[config.mk]
export PLATFORM = asap7
export DESIGN_NAME = sram_access_ctrl
export DESIGN_NICKNAME = d
export VERILOG_FILES = /design/src/rtl/sram_access_ctrl.sv
export SDC_FILE = /design/constraint.sdc
export NUM_CORES = 1
export LEC_CHECK = 0
export BUFFER_PORTS_ARGS = -buffer_cell BUFx2_ASAP7_75t_R
export CORE_MARGIN = 1
export CORE_UTILIZATION = 56
export CORNER = BC
export DETAILED_ROUTE_END_ITERATION = 10
export GPL_ROUTABILITY_DRIVEN = 0
export PLACE_DENSITY = 0.82
export SYNTH_ARGS = -nofsm -noshare
export SYNTH_HDL_FRONTEND = slang
export SYNTH_SLANG_ARGS = --single-unit
[constraint.sdc]
# times in ps, capacitances in fF
create_clock -name clk -period 280 [get_ports clk]
set_input_delay 56 -clock clk [delete_from_list [all_inputs] [get_ports clk]]
set_output_delay 56 -clock clk [all_outputs]
set_load 5 [all_outputs]
[src/rtl/sram_access_ctrl.sv]
// SRAM byte access controller: latches a host address, runs timed read/write strobes, auto-increments.
// Latency: req/addr_load edges act 3 clocks after the input rises; an access takes 1 + WAIT_CYCLES + 1 clocks to ack.
// Backpressure: none; a req edge arriving while busy is dropped and flagged in the sticky overrun bit.
module sram_access_ctrl #(
    parameter int AWIDTH      = 21,
    parameter int DWIDTH      = 8,
    parameter int WAIT_CYCLES = 2
) (
    input  logic              clk,
    input  logic              reset_n,
    input  logic [AWIDTH-1:0] sreg_addr,
    input  logic              addr_load,
    input  logic              req,
    input  logic              rw,
    input  logic [DWIDTH-1:0] wdata,
    output logic [DWIDTH-1:0] rdata,
    output logic              ack,
    output logic              busy,
    output logic              overrun,
    output logic [AWIDTH-1:0] sram_addr,
    output logic [DWIDTH-1:0] sram_data_o,
    output logic              sram_data_oe,
    input  logic [DWIDTH-1:0] sram_data_i,
    output logic              sram_ce_n,
    output logic              sram_oe_n,
    output logic              sram_we_n
);

    // A zero strobe width would give no cycle to sample read data, so it is promoted to one.
    localparam int EFF_WAIT = (WAIT_CYCLES < 1) ? 1 : WAIT_CYCLES;
    localparam int CW       = (EFF_WAIT > 1) ? $clog2(EFF_WAIT) : 1;
    localparam logic [CW-1:0] CNT_INIT = CW'(EFF_WAIT - 1);

    typedef enum logic [1:0] {
        IDLE   = 2'd0,
        SETUP  = 2'd1,
        STROBE = 2'd2,
        HOLD   = 2'd3
    } state_t;

    state_t            state_q;
    state_t            state_d;
    logic [CW-1:0]     cnt_q;
    logic              rw_q;
    logic [DWIDTH-1:0] wdata_q;
    logic [AWIDTH-1:0] addr_q;
    logic [AWIDTH-1:0] pend_addr_q;
    logic              pend_q;
    logic              req_s1, req_s2, req_s3;
    logic              load_s1, load_s2, load_s3;
    logic              req_rise;
    logic              load_rise;
    logic              last_strobe;

    assign req_rise    = req_s2 & ~req_s3;
    assign load_rise   = load_s2 & ~load_s3;
    assign last_strobe = (state_q == STROBE) && (cnt_q == '0);

    // Two-flop synchronizers for the host strobes plus a delay stage for edge detection.
    always_ff @(posedge clk or negedge reset_n) begin
        if (!reset_n) begin
            req_s1  <= 1'b0;
            req_s2  <= 1'b0;
            req_s3  <= 1'b0;
            load_s1 <= 1'b0;
            load_s2 <= 1'b0;
            load_s3 <= 1'b0;
        end else begin
            req_s1  <= req;
            req_s2  <= req_s1;
            req_s3  <= req_s2;
            load_s1 <= addr_load;
            load_s2 <= load_s1;
            load_s3 <= load_s2;
        end
    end

    // FSM state register.
    always_ff @(posedge clk or negedge reset_n) begin
        if (!reset_n) begin
            state_q <= IDLE;
        end else begin
            state_q <= state_d;
        end
    end

    // Next-state logic: IDLE -> SETUP -> STROBE (counted) -> HOLD -> IDLE.
    always_comb begin
        state_d = state_q;
        case (state_q)
            IDLE:    if (req_rise) state_d = SETUP;
            SETUP:   state_d = STROBE;
            STROBE:  if (cnt_q == '0) state_d = HOLD;
            HOLD:    state_d = IDLE;
            default: state_d = IDLE;
        endcase
    end

    // Pad controls decoded straight from the state register so reset forces them inactive at once.
    always_comb begin
        busy         = (state_q != IDLE);
        ack          = (state_q == HOLD);
        sram_ce_n    = (state_q == IDLE);
        sram_oe_n    = !((state_q == STROBE) && rw_q);
        sram_we_n    = !((state_q == STROBE) && !rw_q);
        sram_data_oe = !rw_q && (state_q != IDLE);
        sram_data_o  = wdata_q;
        sram_addr    = addr_q;
    end

    // Strobe-width down-counter, loaded as SETUP hands over to STROBE.
    always_ff @(posedge clk or negedge reset_n) begin
        if (!reset_n) begin
            cnt_q <= '0;
        end else if (state_q == SETUP) begin
            cnt_q <= CNT_INIT;
        end else if ((state_q == STROBE) && (cnt_q != '0)) begin
            cnt_q <= cnt_q - CW'(1);
        end
    end

    // Capture direction and write data when an access is accepted.
    always_ff @(posedge clk or negedge reset_n) begin
        if (!reset_n) begin
            rw_q    <= 1'b1;
            wdata_q <= '0;
        end else if ((state_q == IDLE) && req_rise) begin
            rw_q    <= rw;
            wdata_q <= wdata;
        end
    end

    // Read data is sampled at the end of the last strobe cycle, while oe_n is still low.
    always_ff @(posedge clk or negedge reset_n) begin
        if (!reset_n) begin
            rdata <= '0;
        end else if (last_strobe && rw_q) begin
            rdata <= sram_data_i;
        end
    end

    // Loads arriving mid-access are parked until HOLD so the running cycle keeps a stable address.
    always_ff @(posedge clk or negedge reset_n) begin
        if (!reset_n) begin
            pend_q      <= 1'b0;
            pend_addr_q <= '0;
        end else if (load_rise && (state_q == SETUP || state_q == STROBE)) begin
            pend_q      <= 1'b1;
            pend_addr_q <= sreg_addr;
        end else if (state_q == HOLD) begin
            pend_q      <= 1'b0;
        end
    end

    // Address counter: direct load in IDLE, and in HOLD a new/parked load wins over the increment.
    always_ff @(posedge clk or negedge reset_n) begin
        if (!reset_n) begin
            addr_q <= '0;
        end else if (state_q == IDLE) begin
            if (load_rise) addr_q <= sreg_addr;
        end else if (state_q == HOLD) begin
            if (load_rise)   addr_q <= sreg_addr;
            else if (pend_q) addr_q <= pend_addr_q;
            else             addr_q <= addr_q + AWIDTH'(1);
        end
    end

    // Sticky overrun: set by a req edge outside IDLE, cleared by any load edge.
    always_ff @(posedge clk or negedge reset_n) begin
        if (!reset_n) begin
            overrun <= 1'b0;
        end else if (load_rise) begin
            overrun <= 1'b0;
        end else if (req_rise && (state_q != IDLE)) begin
            overrun <= 1'b1;
        end
    end

endmodule

After elaboration in Yosys (flattened, before gate mapping)

Cells that the tools add are included.
W data, S select, Z words.

Register bits: 70

Multiplexer cells: 14
Equality and inequality tests: 6
Bitwise operators: 5
Reduce and logical (&&, ||, !) cells: 21
Add/subtract/negate cells: 2

Operator list:

| operator                | number |
|---|---|
| $mux W21                | 5 |
| $add A21 B1 Y21 const B | 1 |
| $reduce_bool A2 Y1      | 5 |
| $logic_and A1 B1 Y1     | 9 |
| $pmux W2 S4             | 1 |
| $mux W1                 | 6 |
| $eq A2 B2 Y1 const B    | 2 |
| $mux W2                 | 2 |
| $ne A2 B1 Y1 const B    | 2 |
| $reduce_and A2 Y1       | 2 |
| $logic_not A1 Y1        | 3 |
| $not A1 Y1              | 3 |
| $and A1 B1 Y1           | 2 |
| $eq A2 B1 Y1 const B    | 1 |
| $logic_not A2 Y1        | 1 |
| $ne A2 B2 Y1 const B    | 1 |
| $logic_or A1 B1 Y1      | 1 |
| $sub A1 B1 Y1 const B   | 1 |

Logic depth before layout (Yosys ltp)

Gate-level depths: netlist (run 1).

Depth after elaboration: 5
Gate-level depth with buffers: 8
Depth with buffers taken out: 6

Worst setup path after synthesis (run 1)

No wires, ideal clock.

Path kind: register -> register
Start: register addr_q[0], in the netlist sram_addr[0]
End: register addr_q[14], in the netlist sram_addr[14]
Data arrival time: 209.4 ps
Clock period less this slack: 224.3 ps
Cell stages (with the launch flop): 6
Setup slack: 55.7 ps
Data required time: 265.1 ps
Cells stage by stage: DFFASRHQNx1 OR5x2 OR4x2 OR3x1 XNOR2x2 OA222x2

Longest elaborated chain between the ends: 5

Ends and longest elaborated chain:

| item                     | line | source |
|---|---|---|
| start: declaration       | 46   | `logic [AWIDTH-1:0] addr_q;` |
| start signal: assignment | 160  | `if (load_rise) addr_q <= sreg_addr;` |
| start signal: assignment | 162  | `if (load_rise) addr_q <= sreg_addr;` |
| start signal: assignment | 163  | `else if (pend_q) addr_q <= pend_addr_q;` |
| $add A21 B1 Y21          | 164  | `else addr_q <= addr_q + AWIDTH'(1);` |
| $mux W21                 | 163  |  |
| $mux W21                 | 162  |  |
| $mux W21                 | 161  | `end else if (state_q == HOLD) begin` |
| $mux W21                 | 159  | `end else if (state_q == IDLE) begin` |

No other way between the ends. The select of a mux whose other input is x is not followed.
A chain may end at the register's enable or synchronous reset.

Worst setup path in the final report (run 1)

Same ends and word-level chain as after synthesis.

==> results of run 1 <==
## layout by cell type (no fill, tap or decap), types with 7 or more instances in the layout
cell and instances:
NAND2x1 20, NOR2x1 40, DFFASRHQNx1 70, AO221x1 16, OA21x2 21, AOI21x1 7
BUFx2 95, INVx1 55, AND2x2 7, AO21x1 56, AND3x1 12, TIEHIx1 70
OR3x1 9
## per-layer routing
metal,routed length (um),global-route usage (%),vias to the layer above
M6,0,0,0
M7,0,0,-
M2,378,21.95,2214
M5,48,3.684,2
M1,-,-,1526
M4,148,4.193,55
M3,518,19.08,294
## cells by family (layout without fill, tap and decap cells)
group                      after synthesis  in the layout  synth area share, %
AOI/OAI and AO/OA                      119            119                23.31
xor gates and xnor gates                 8              8                2.368
adders and majority gates                1              1               0.2395
buffers and inverters                   79            161                7.610
DFF                                     70             70                48.43
other                                    1             70              0.07983
and+or+nand+nor                        108            108                17.96
## final cells by class
cell class,count,area share (%)
Clock inverter,6,1.123
Clock buffer,10,1.101
Multi-Input combinational cell,236,36.31
Timing Repair Buffer,89,9.886
Inverter,56,3.721
Tap cell,72,3.170
Sequential cell,70,40.07
Tie cell,70,4.624
## power by group through the flow
stage	registers, mW	clock network, mW	logic, mW
CTS	0.781	0.214	1.21
detailed placement	0.791	0	1.21
global placement	0.788	0	1.20
floorplan	0.763	0	1.02
global route	0.794	0.223	1.26
finish	0.781	0.214	1.21
## state kept, by name (all words and copies together) (netlist names), 2 cells and up
name / count
pend_addr_q: 21
state_q: 2
sram_addr: 21
rdata: 8
sram_data_o: 8
## worst max-delay path, cell delays in order (launching register included)
cell	delay [ps]
DFFASRHQNx1	62
OR5x2	49
OR4x2	43
OR3x1	27
XNOR2x2	22
OA222x2	24
## worst paths after layout
check	start	endpoint	slack (ps)	cells past startpoint
min	addr_load	load_s1	4	1
min reg2reg	req_s1	req_s2	27	1
max reg2reg	sram_addr[0]	sram_addr[14]	40	5
max	sram_addr[0]	sram_addr[14]	40	5
min in group asynchronous	reset_n	pend_addr_q[17]	17	1
max in group asynchronous	reset_n	sram_addr[5]	190	2
## through the flow
step,hold slack [ps],cells,power (mW)
after floorplan,30.21,455,1.780
after detailed placement,31.30,593,1.999
after CTS,3.396,609,2.204
final,4.194,609,2.204
after global routing,0.5224,609,2.280
after global placement,30.97,593,1.983
==> metrics.csv, run 1 <==
stage,metric,value,unit
placement,pre-CTS setup slack,46.75,ps
power,Internal,1.222,mW
sta,final worst clock skew,4.199,ps
sta,Slew Limit Fails,0,
final_layout,multi-input gate area in the final layout,24.04,um^2
final_layout,share of cells above drive strength 1,29.98,%
route,Vias,4091,
route,WL/cell,1.795,um
final_layout,Syn-to-layout area delta,20.86,%
final_layout,number of nets in the layout,574,
synth,share of the synthesized area in the top cell type,48.43,%
clock_tree,latest clock arrival within the worst-skew pair,48,ps
synth,Synth Cell Area,54.79,um^2
synth,cell taking the most area after synthesis,DFFASRHQNx1,
synth,largest cells by area after synthesis,"DFFASRHQNx1 48%, AO21x1 8.9%, NOR2x1 6.4%, INVx1 4.4%, AO221x1 4.3%",
synth,Synth Area per Inst,0.1419,um^2
run_status,outcome,completed,
power,net switching power,981.6,uW
power,PD cells,33280,nW/um^2
placement,count of port buffers added during placement,85,
final_layout,fill cell count,531,
global_route,grt total ovfl,0,
final_layout,ant diodes,0,
synth,post-synthesis instance total,386,
critical_path,Crit Path Category,register to register,
placement,HPWL after DPL,793.7,um
critical_path,critical path peak fanout,6,
route,Antenna Nets Post-Route,0,
power,maximum vdd drop,9.311,mV
sta,RSZ-0062 raised after global routing,false,
global_route,wire length of the first global-routing pass,1785,um
floorplan,Die W,11.89,um
power,Clk network pwr share,9.7,%
synth,Main synth FF type,DFFASRHQNx1,
final_layout,final core occ,69.32,%
power,Seq pwr share,35.5,%
synth,most common cell in the synthesized netlist,DFFASRHQNx1,
critical_path,CP startpoint kind,register,
synth,top cells by instance count after synthesis,"70 x DFFASRHQNx1, 56 x AO21x1, 55 x INVx1",
synth,Synth cell types,37,
power,Sw Share,44.54,%
route,first-iteration detailed-routing DRC count,106,
synth,Yosys reg bits,70,
global_route,vias in the first global route,3892,
sta,post-route clock period utilization,85.69,%
critical_path,CP endpoint kind,register,
clock_tree,TritonCTS clock tree,built,
synth,Yosys Warn Count,1,
route,DRC Markers,0,
critical_path,Worst EP required,315,ps
clock_tree,CTS Buf Count,9,
floorplan,Die ar.,141.4,um^2
clock_tree,clk buf depth,2,
sta,relative slew slack,62.85,%
placement,placed instance area,64.75,um^2
sta,fin worst setup slack,40.08,ps
power,part of the power in combinational logic,54.8,%
synth,"Seq/Total Area, Yosys",48.43,%
critical_path,WP data arrival,275,ps
clock_tree,# Post-CTS Setup Buffers,0,
sta,slew at the pin closest to its max-slew limit,118.9,ps
final_layout,design area,66.22,um^2
clock_tree,Root Driver,BUFx2,
power,cell leakage power,29.24,nW
floorplan,core box area,95.53,um^2
sta,post-layout min period,239.9,ps
floorplan,die height,11.89,um
route,drt first pass iters,4,
clock_tree,Num Clock Sinks,70,
sta,setup TNS,0,ps
global_route,pin count of the biggest net entering global routing,44,
final_layout,register area,26.54,um^2
route,Detailed Route WL,1093,um
global_route,GRT Util Overall,9.871,%
sta,Final Hold Fails,0,
sta,fmax,4.168,GHz
floorplan,Initial Util,57.36,%
floorplan,# IOs,86,
clock_tree,H-tree levels,3,
clock_tree,Worst-path clk slew,28,ps
hold_path,Min-Delay Path Class,primary input to register,
sta,Setup Viol. Count Final,0,
route,via/cell ratio,6.718,
clock_tree,PostCTS Resize Cnt,0,
synth,Post-synth ARST share,100.0,%
clock_tree,Post-CTS Hold Buffers,0,
flow_run,max cap viols,0,
floorplan,FP Rows,36,
(Power assumes the default switching activity.)
==> inputs of run 2 (changes only) <==
Settings changed: CORE_ASPECT_RATIO set to 0.75.
==> run 2 against run 1 <==
  * Final cell count down 2.0%
  * Non-clock buffer count fell by 1
  * Via count is 2.2% higher
  * Register-to-register slack better by 4 ps
  * Cell area hardly changed
  * Clock-buffer cell count up 5
  * Clock skew shrank 1.2 ps
  * Core utilization increased by 0.086 points
  * Fmax increased by 1.6%
  * Wire length up 2.8%
  * Sequential cell count is the same
  * Combinational power about the same
==> metrics.csv, run 2 (synthesis results as in run 1) <==
stage,metric,value,unit
run_status,outcome,completed,
clock_tree,H-tree levels,3,
sta,fin worst setup slack,43.89,ps
sta,setup TNS,0,ps
clock_tree,# Post-CTS Setup Buffers,0,
final_layout,design area,66.19,um^2
clock_tree,clk buf depth,2,
critical_path,Crit Path Category,register to register,
clock_tree,PostCTS Resize Cnt,0,
global_route,wire length of the first global-routing pass,1817,um
route,via/cell ratio,7.002,
critical_path,CP endpoint kind,register,
critical_path,WP data arrival,269,ps
clock_tree,CTS Buf Count,9,
route,drt first pass iters,4,
floorplan,core box area,95.37,um^2
floorplan,die height,10.57,um
route,Antenna Nets Post-Route,0,
global_route,pin count of the biggest net entering global routing,44,
final_layout,"commonest non-fill, non-tap cells in the layout","87 x BUFx2, 70 x DFFASRHQNx1, 70 x TIEHIx1",
final_layout,"leading cell type in the layout, fill and taps excluded",BUFx2,
hold_path,Min-Delay Path Class,primary input to register,
critical_path,CP max stage delay,58,ps
global_route,GRT Util Overall,10.10,%
placement,count of port buffers added during placement,85,
route,WL/cell,1.883,um
placement,HPWL after DPL,812.4,um
clock_tree,Root Driver,BUFx4,
sta,slew at the pin closest to its max-slew limit,139.7,ps
flow_run,max cap viols,0,
critical_path,critical path peak fanout,6,
route,DRC Markers,0,
critical_path,Critical-path top delay cell,DFFASRHQNx1,
floorplan,Initial Util,57.45,%
critical_path,Worst EP required,313,ps
final_layout,ant diodes,0,
clock_tree,Post-CTS Hold Buffers,0,
sta,Final Hold Fails,0,
clock_tree,Worst-path clk slew,16,ps
sta,Setup Viol. Count Final,0,
power,Power Total,2.269,mW
clock_tree,latest clock arrival within the worst-skew pair,47,ps
placement,placed instance area,64.43,um^2
clock_tree,TritonCTS clock tree,built,
floorplan,Die W,13.42,um
sta,post-layout min period,236.1,ps
final_layout,Syn-to-layout area delta,20.81,%
sta,fmax,4.235,GHz
floorplan,FP Rows,31,
critical_path,CP startpoint kind,register,
sta,RSZ-0062 raised after global routing,false,
sta,Slew Limit Fails,0,
global_route,vias in the first global route,3856,
route,Detailed Route WL,1124,um
placement,pre-CTS setup slack,47.54,ps
sta,relative slew slack,56.33,%
sta,post-route clock period utilization,84.32,%
final_layout,number of nets in the layout,573,
floorplan,# IOs,86,
global_route,grt total ovfl,0,
route,routed length on M3,518,um
route,M2 Routed Length,392,um
final_layout,share of cells above drive strength 1,29.72,%
route,first-iteration detailed-routing DRC count,142,
power,maximum vdd drop,7.447,mV
critical_path,crit path cell chain,OR5x2 > OR4x2 > OR3x1 > XNOR2x2 > OA222x2,
sta,final worst clock skew,3.005,ps
power,PD cells,34280,nW/um^2
route,M4 wire len,156,um
clock_tree,Num Clock Sinks,70,
floorplan,Die ar.,141.8,um^2
route,Vias,4180,
power,cell leakage power,29.78,nW
sta,final hold slack,7.303,ps
## run 2: cell types whose count changed in the layout (fill, tap and decap cells not counted), sizes merged
| cell | previous run | this run |
|---|---|---|
| INV | 61 | 56 |
| BUF | 99 | 103 |
| CKINVDC | 1 | 0 |
## run 2: final timing paths
check	from	end	slack, ps	cells past startpoint
worst max-delay path	sram_addr[0]	sram_addr[14]	44	5
worst min-delay path	req	req_s1	7	1
worst max register to register	sram_addr[0]	sram_addr[14]	44	5
worst min register to register	req_s1	req_s2	32	1
max in group asynchronous	reset_n	pend_addr_q[8]	176	2
min in group asynchronous	reset_n	sram_data_o[7]	25	1
## run 2: area by class of cell
cell class                 instances  area [um^2]
clock buffer                      15        1.764
fill                             534        29.17
inverter                          56        2.464
multi-input combinational        236        24.04
sequential                        70        26.54
tap                               62        1.808
tie                               70        3.062
timing repair buffer              88        6.517
## run 2: report_power, final
group / switching (mW) / internal [mW]
Sequential: 0.172 / 0.613
Combinational: 0.662 / 0.550
Clock: 0.123 / 0.149
Total: 0.957 / 1.31
## run 2: metrics by stage
step,std cells,util [%]
after global routing,597,69.41
after CTS,597,69.41
final,597,69.41
after floorplan,455,-
after detailed placement,582,67.56
after global placement,582,67.56
## run 2: critical path: cells and delay by family (launching register included)
kind	cells	cell delay (ps)
AO/OA/AOI/OAI	1	24
XOR/XNOR	1	22
flip-flops	1	58
AND/OR/NAND/NOR	3	118
## run 2: routing by layer
layer	part of all wire, %	track usage [%]
M4	14	4.038
M7	0	0
M2	35	23.31
M3	46	18.77
M5	5.1	3.898
M6	0	0
==> inputs of run 3 (changes only) <==
Settings changed: CORE_UTILIZATION 56 to 51, PLACE_DENSITY 0.82 to 0.79.
Clock period 280 ps to 200 ps, I/O delays scaled along.
==> run 3 against run 2 <==
  * The run now ends with setup timing unresolved
  * First-iteration DRC count down 54%
  * Combinational power rose by 70%
  * Cell area up 9.0%
  * Power rose by 53%
  * Sequential cell count is the same
  * Critical path type is now register to primary output
  * Critical endpoint is now sram_data_oe
==> metrics.csv, run 3 (synthesis results as in run 1) <==
stage,metric,value,unit
floorplan,die height,10.98,um
critical_path,CP startpoint kind,register,
final_layout,"leading cell type in the layout, fill and taps excluded",BUFx2,
final_layout,ant diodes,0,
power,Seq pwr share,30.3,%
final_layout,"commonest non-fill, non-tap cells in the layout","86 x BUFx2, 70 x DFFASRHQNx1, 70 x TIEHIx1",
floorplan,Initial Util,53.14,%
global_route,grt total ovfl,0,
sta,Slew Limit Fails,0,
sta,post-route clock period utilization,104.3,%
final_layout,Syn-to-layout area delta,31.66,%
global_route,wire length of the first global-routing pass,1923,um
floorplan,# IOs,86,
route,Detailed Route WL,1269,um
final_layout,share of cells above drive strength 1,37.84,%
floorplan,FP Rows,32,
clock_tree,TritonCTS clock tree,built,
route,M2 Routed Length,423,um
sta,final worst clock skew,3.389,ps
global_route,pin count of the biggest net entering global routing,34,
final_layout,final core occ,69.97,%
clock_tree,H-tree levels,3,
critical_path,critical path peak fanout,6,
run_status,outcome,finished with violations,
hold_path,Min-Delay Path Class,primary input to register,
critical_path,Crit Path Category,register to primary output,
route,via/cell ratio,6.799,
route,drt first pass iters,4,
route,Antenna Nets Post-Route,0,
power,maximum vdd drop,11.62,mV
critical_path,Worst EP required,160,ps
global_route,GRT Util Overall,9.681,%
flow_run,max cap viols,0,
sta,Final Hold Fails,0,
critical_path,WP data arrival,169,ps
power,Internal,1.985,mW
route,M4 wire len,202,um
placement,HPWL after DPL,903.3,um
critical_path,Critical path origin,state_q[0],
hold_path,hold_sp,wdata[6],
sta,fmax,4.794,GHz
floorplan,Die W,13.97,um
route,WL/cell,1.934,um
power,net switching power,1.483,mW
clock_tree,CTS Buf Count,9,
route,routed length on M3,586,um
route,DRC Markers,0,
clock_tree,Worst-path clk slew,20,ps
critical_path,Reg-to-Reg Start,sram_addr[0],
power,Sw Share,42.76,%
sta,fin worst setup slack,-8.595,ps
sta,post-layout min period,208.6,ps
sta,slew at the pin closest to its max-slew limit,85.18,ps
run_status,failing checks,setup timing,
clock_tree,clk buf depth,2,
sta,relative slew slack,73.38,%
clock_tree,latest clock arrival within the worst-skew pair,48,ps
route,first-iteration detailed-routing DRC count,65,
critical_path,CP endpoint kind,primary output,
placement,placed instance area,67.62,um^2
global_route,vias in the first global route,4046,
clock_tree,Num Clock Sinks,70,
sta,RSZ-0062 raised after global routing,true,
power,part of the power in combinational logic,59.4,%
final_layout,number of nets in the layout,629,
clock_tree,Root Driver,BUFx4,
power,Clk network pwr share,10.3,%
power,cell leakage power,35.47,nW
route,Vias,4460,
final_layout,design area,72.14,um^2
placement,count of port buffers added during placement,85,
power,PD cells,48070,nW/um^2
floorplan,Die ar.,153.3,um^2
floorplan,core box area,103.1,um^2
sta,Setup Viol. Count Final,13,
run 3: cell types whose count changed in the layout (fill, tap and decap cells not counted), moves of 3 or more:
| cell | previous run | this run |
|---|---|---|
| BUFx3 | 2 | 45 |
| BUFx6f | 1 | 11 |
| BUFx8 | 4 | 0 |
| INVx1 | 55 | 52 |
| INVx4 | 0 | 3 |
| INVx5 | 0 | 3 |
run 3: final timing paths:
kind | slack, ps | depth (start not counted) | end
setup reg to reg | -5 | 5 | sram_addr[14]
min in group asynchronous | 10 | 3 | sram_data_o[1]
hold / removal | 2 | 2 | sram_data_o[6]
max in group asynchronous | 151 | 3 | rdata[0]
setup / recovery | -9 | 4 | sram_data_oe
hold reg to reg | 31 | 1 | load_s2
run 3: final cells by class:
| cell class | count | area [um^2] |
|---|---|---|
| Fill cell | 524 | 30.97 |
| Sequential cell | 70 | 26.54 |
| Multi-Input combinational cell | 238 | 24.54 |
| Timing Repair Buffer | 142 | 11.81 |
| Tie cell | 70 | 3.062 |
| Inverter | 56 | 2.522 |
| Tap cell | 64 | 1.866 |
| Clock buffer | 9 | 0.9185 |
| Clock inverter | 7 | 0.8894 |
run 3: timing repair:
item	in CTS	in global routing
endpoints found under the setup margin	7	19
hold endpoints to repair	7	2
hold buffers	5	2
resized for setup	13	13
cloned	0	2
setup buffers	3	10
pin swaps	3	5
run 3: critical path: stages (launching register included):
cell,delay [ps]
DFFASRHQNx1,50
BUFx3,20
NAND2x2,15
AND2x2,21
BUFx6f,14
run 3: through the flow:
step                      power (mW)  hold WS (ps)  TNS [ps]  std cells  worst slack, ps
final                          3.468         2.215    -43.20        656           -8.595
after global routing           3.568       0.09617    -100.1        656           -13.84
after CTS                      3.347        0.1422    -21.10        642           -8.180
after detailed placement       2.956         31.60    -2.843        618           -2.843
after global placement         2.930         30.91    -1.659        618           -1.659
after floorplan                2.499         14.21    -82.65        455           -23.96
run 3: power groups by stage:
| stage | Sequential [mW] | Clock (mW) | Combinational (mW) |
|---|---|---|---|
| after global routing | 1.06 | 0.373 | 2.13 |
| after floorplan | 1.07 | 0 | 1.43 |
| final | 1.05 | 0.357 | 2.06 |
| after CTS | 1.05 | 0.357 | 1.94 |
| after global placement | 1.06 | 0 | 1.87 |
| after detailed placement | 1.06 | 0 | 1.89 |
run 3: per-layer routing:
| metal | vias to the layer above | share of wire (%) | GRT usage (%) |
|---|---|---|---|
| M4 | 65 | 16 | 3.987 |
| M2 | 2390 | 33 | 22.14 |
| M6 | 0 | 0 | 0 |
| M5 | 0 | 4.4 | 3.288 |
| M7 | - | 0 | 0 |
| M3 | 365 | 46 | 18.35 |
| M1 | 1640 | - | - |
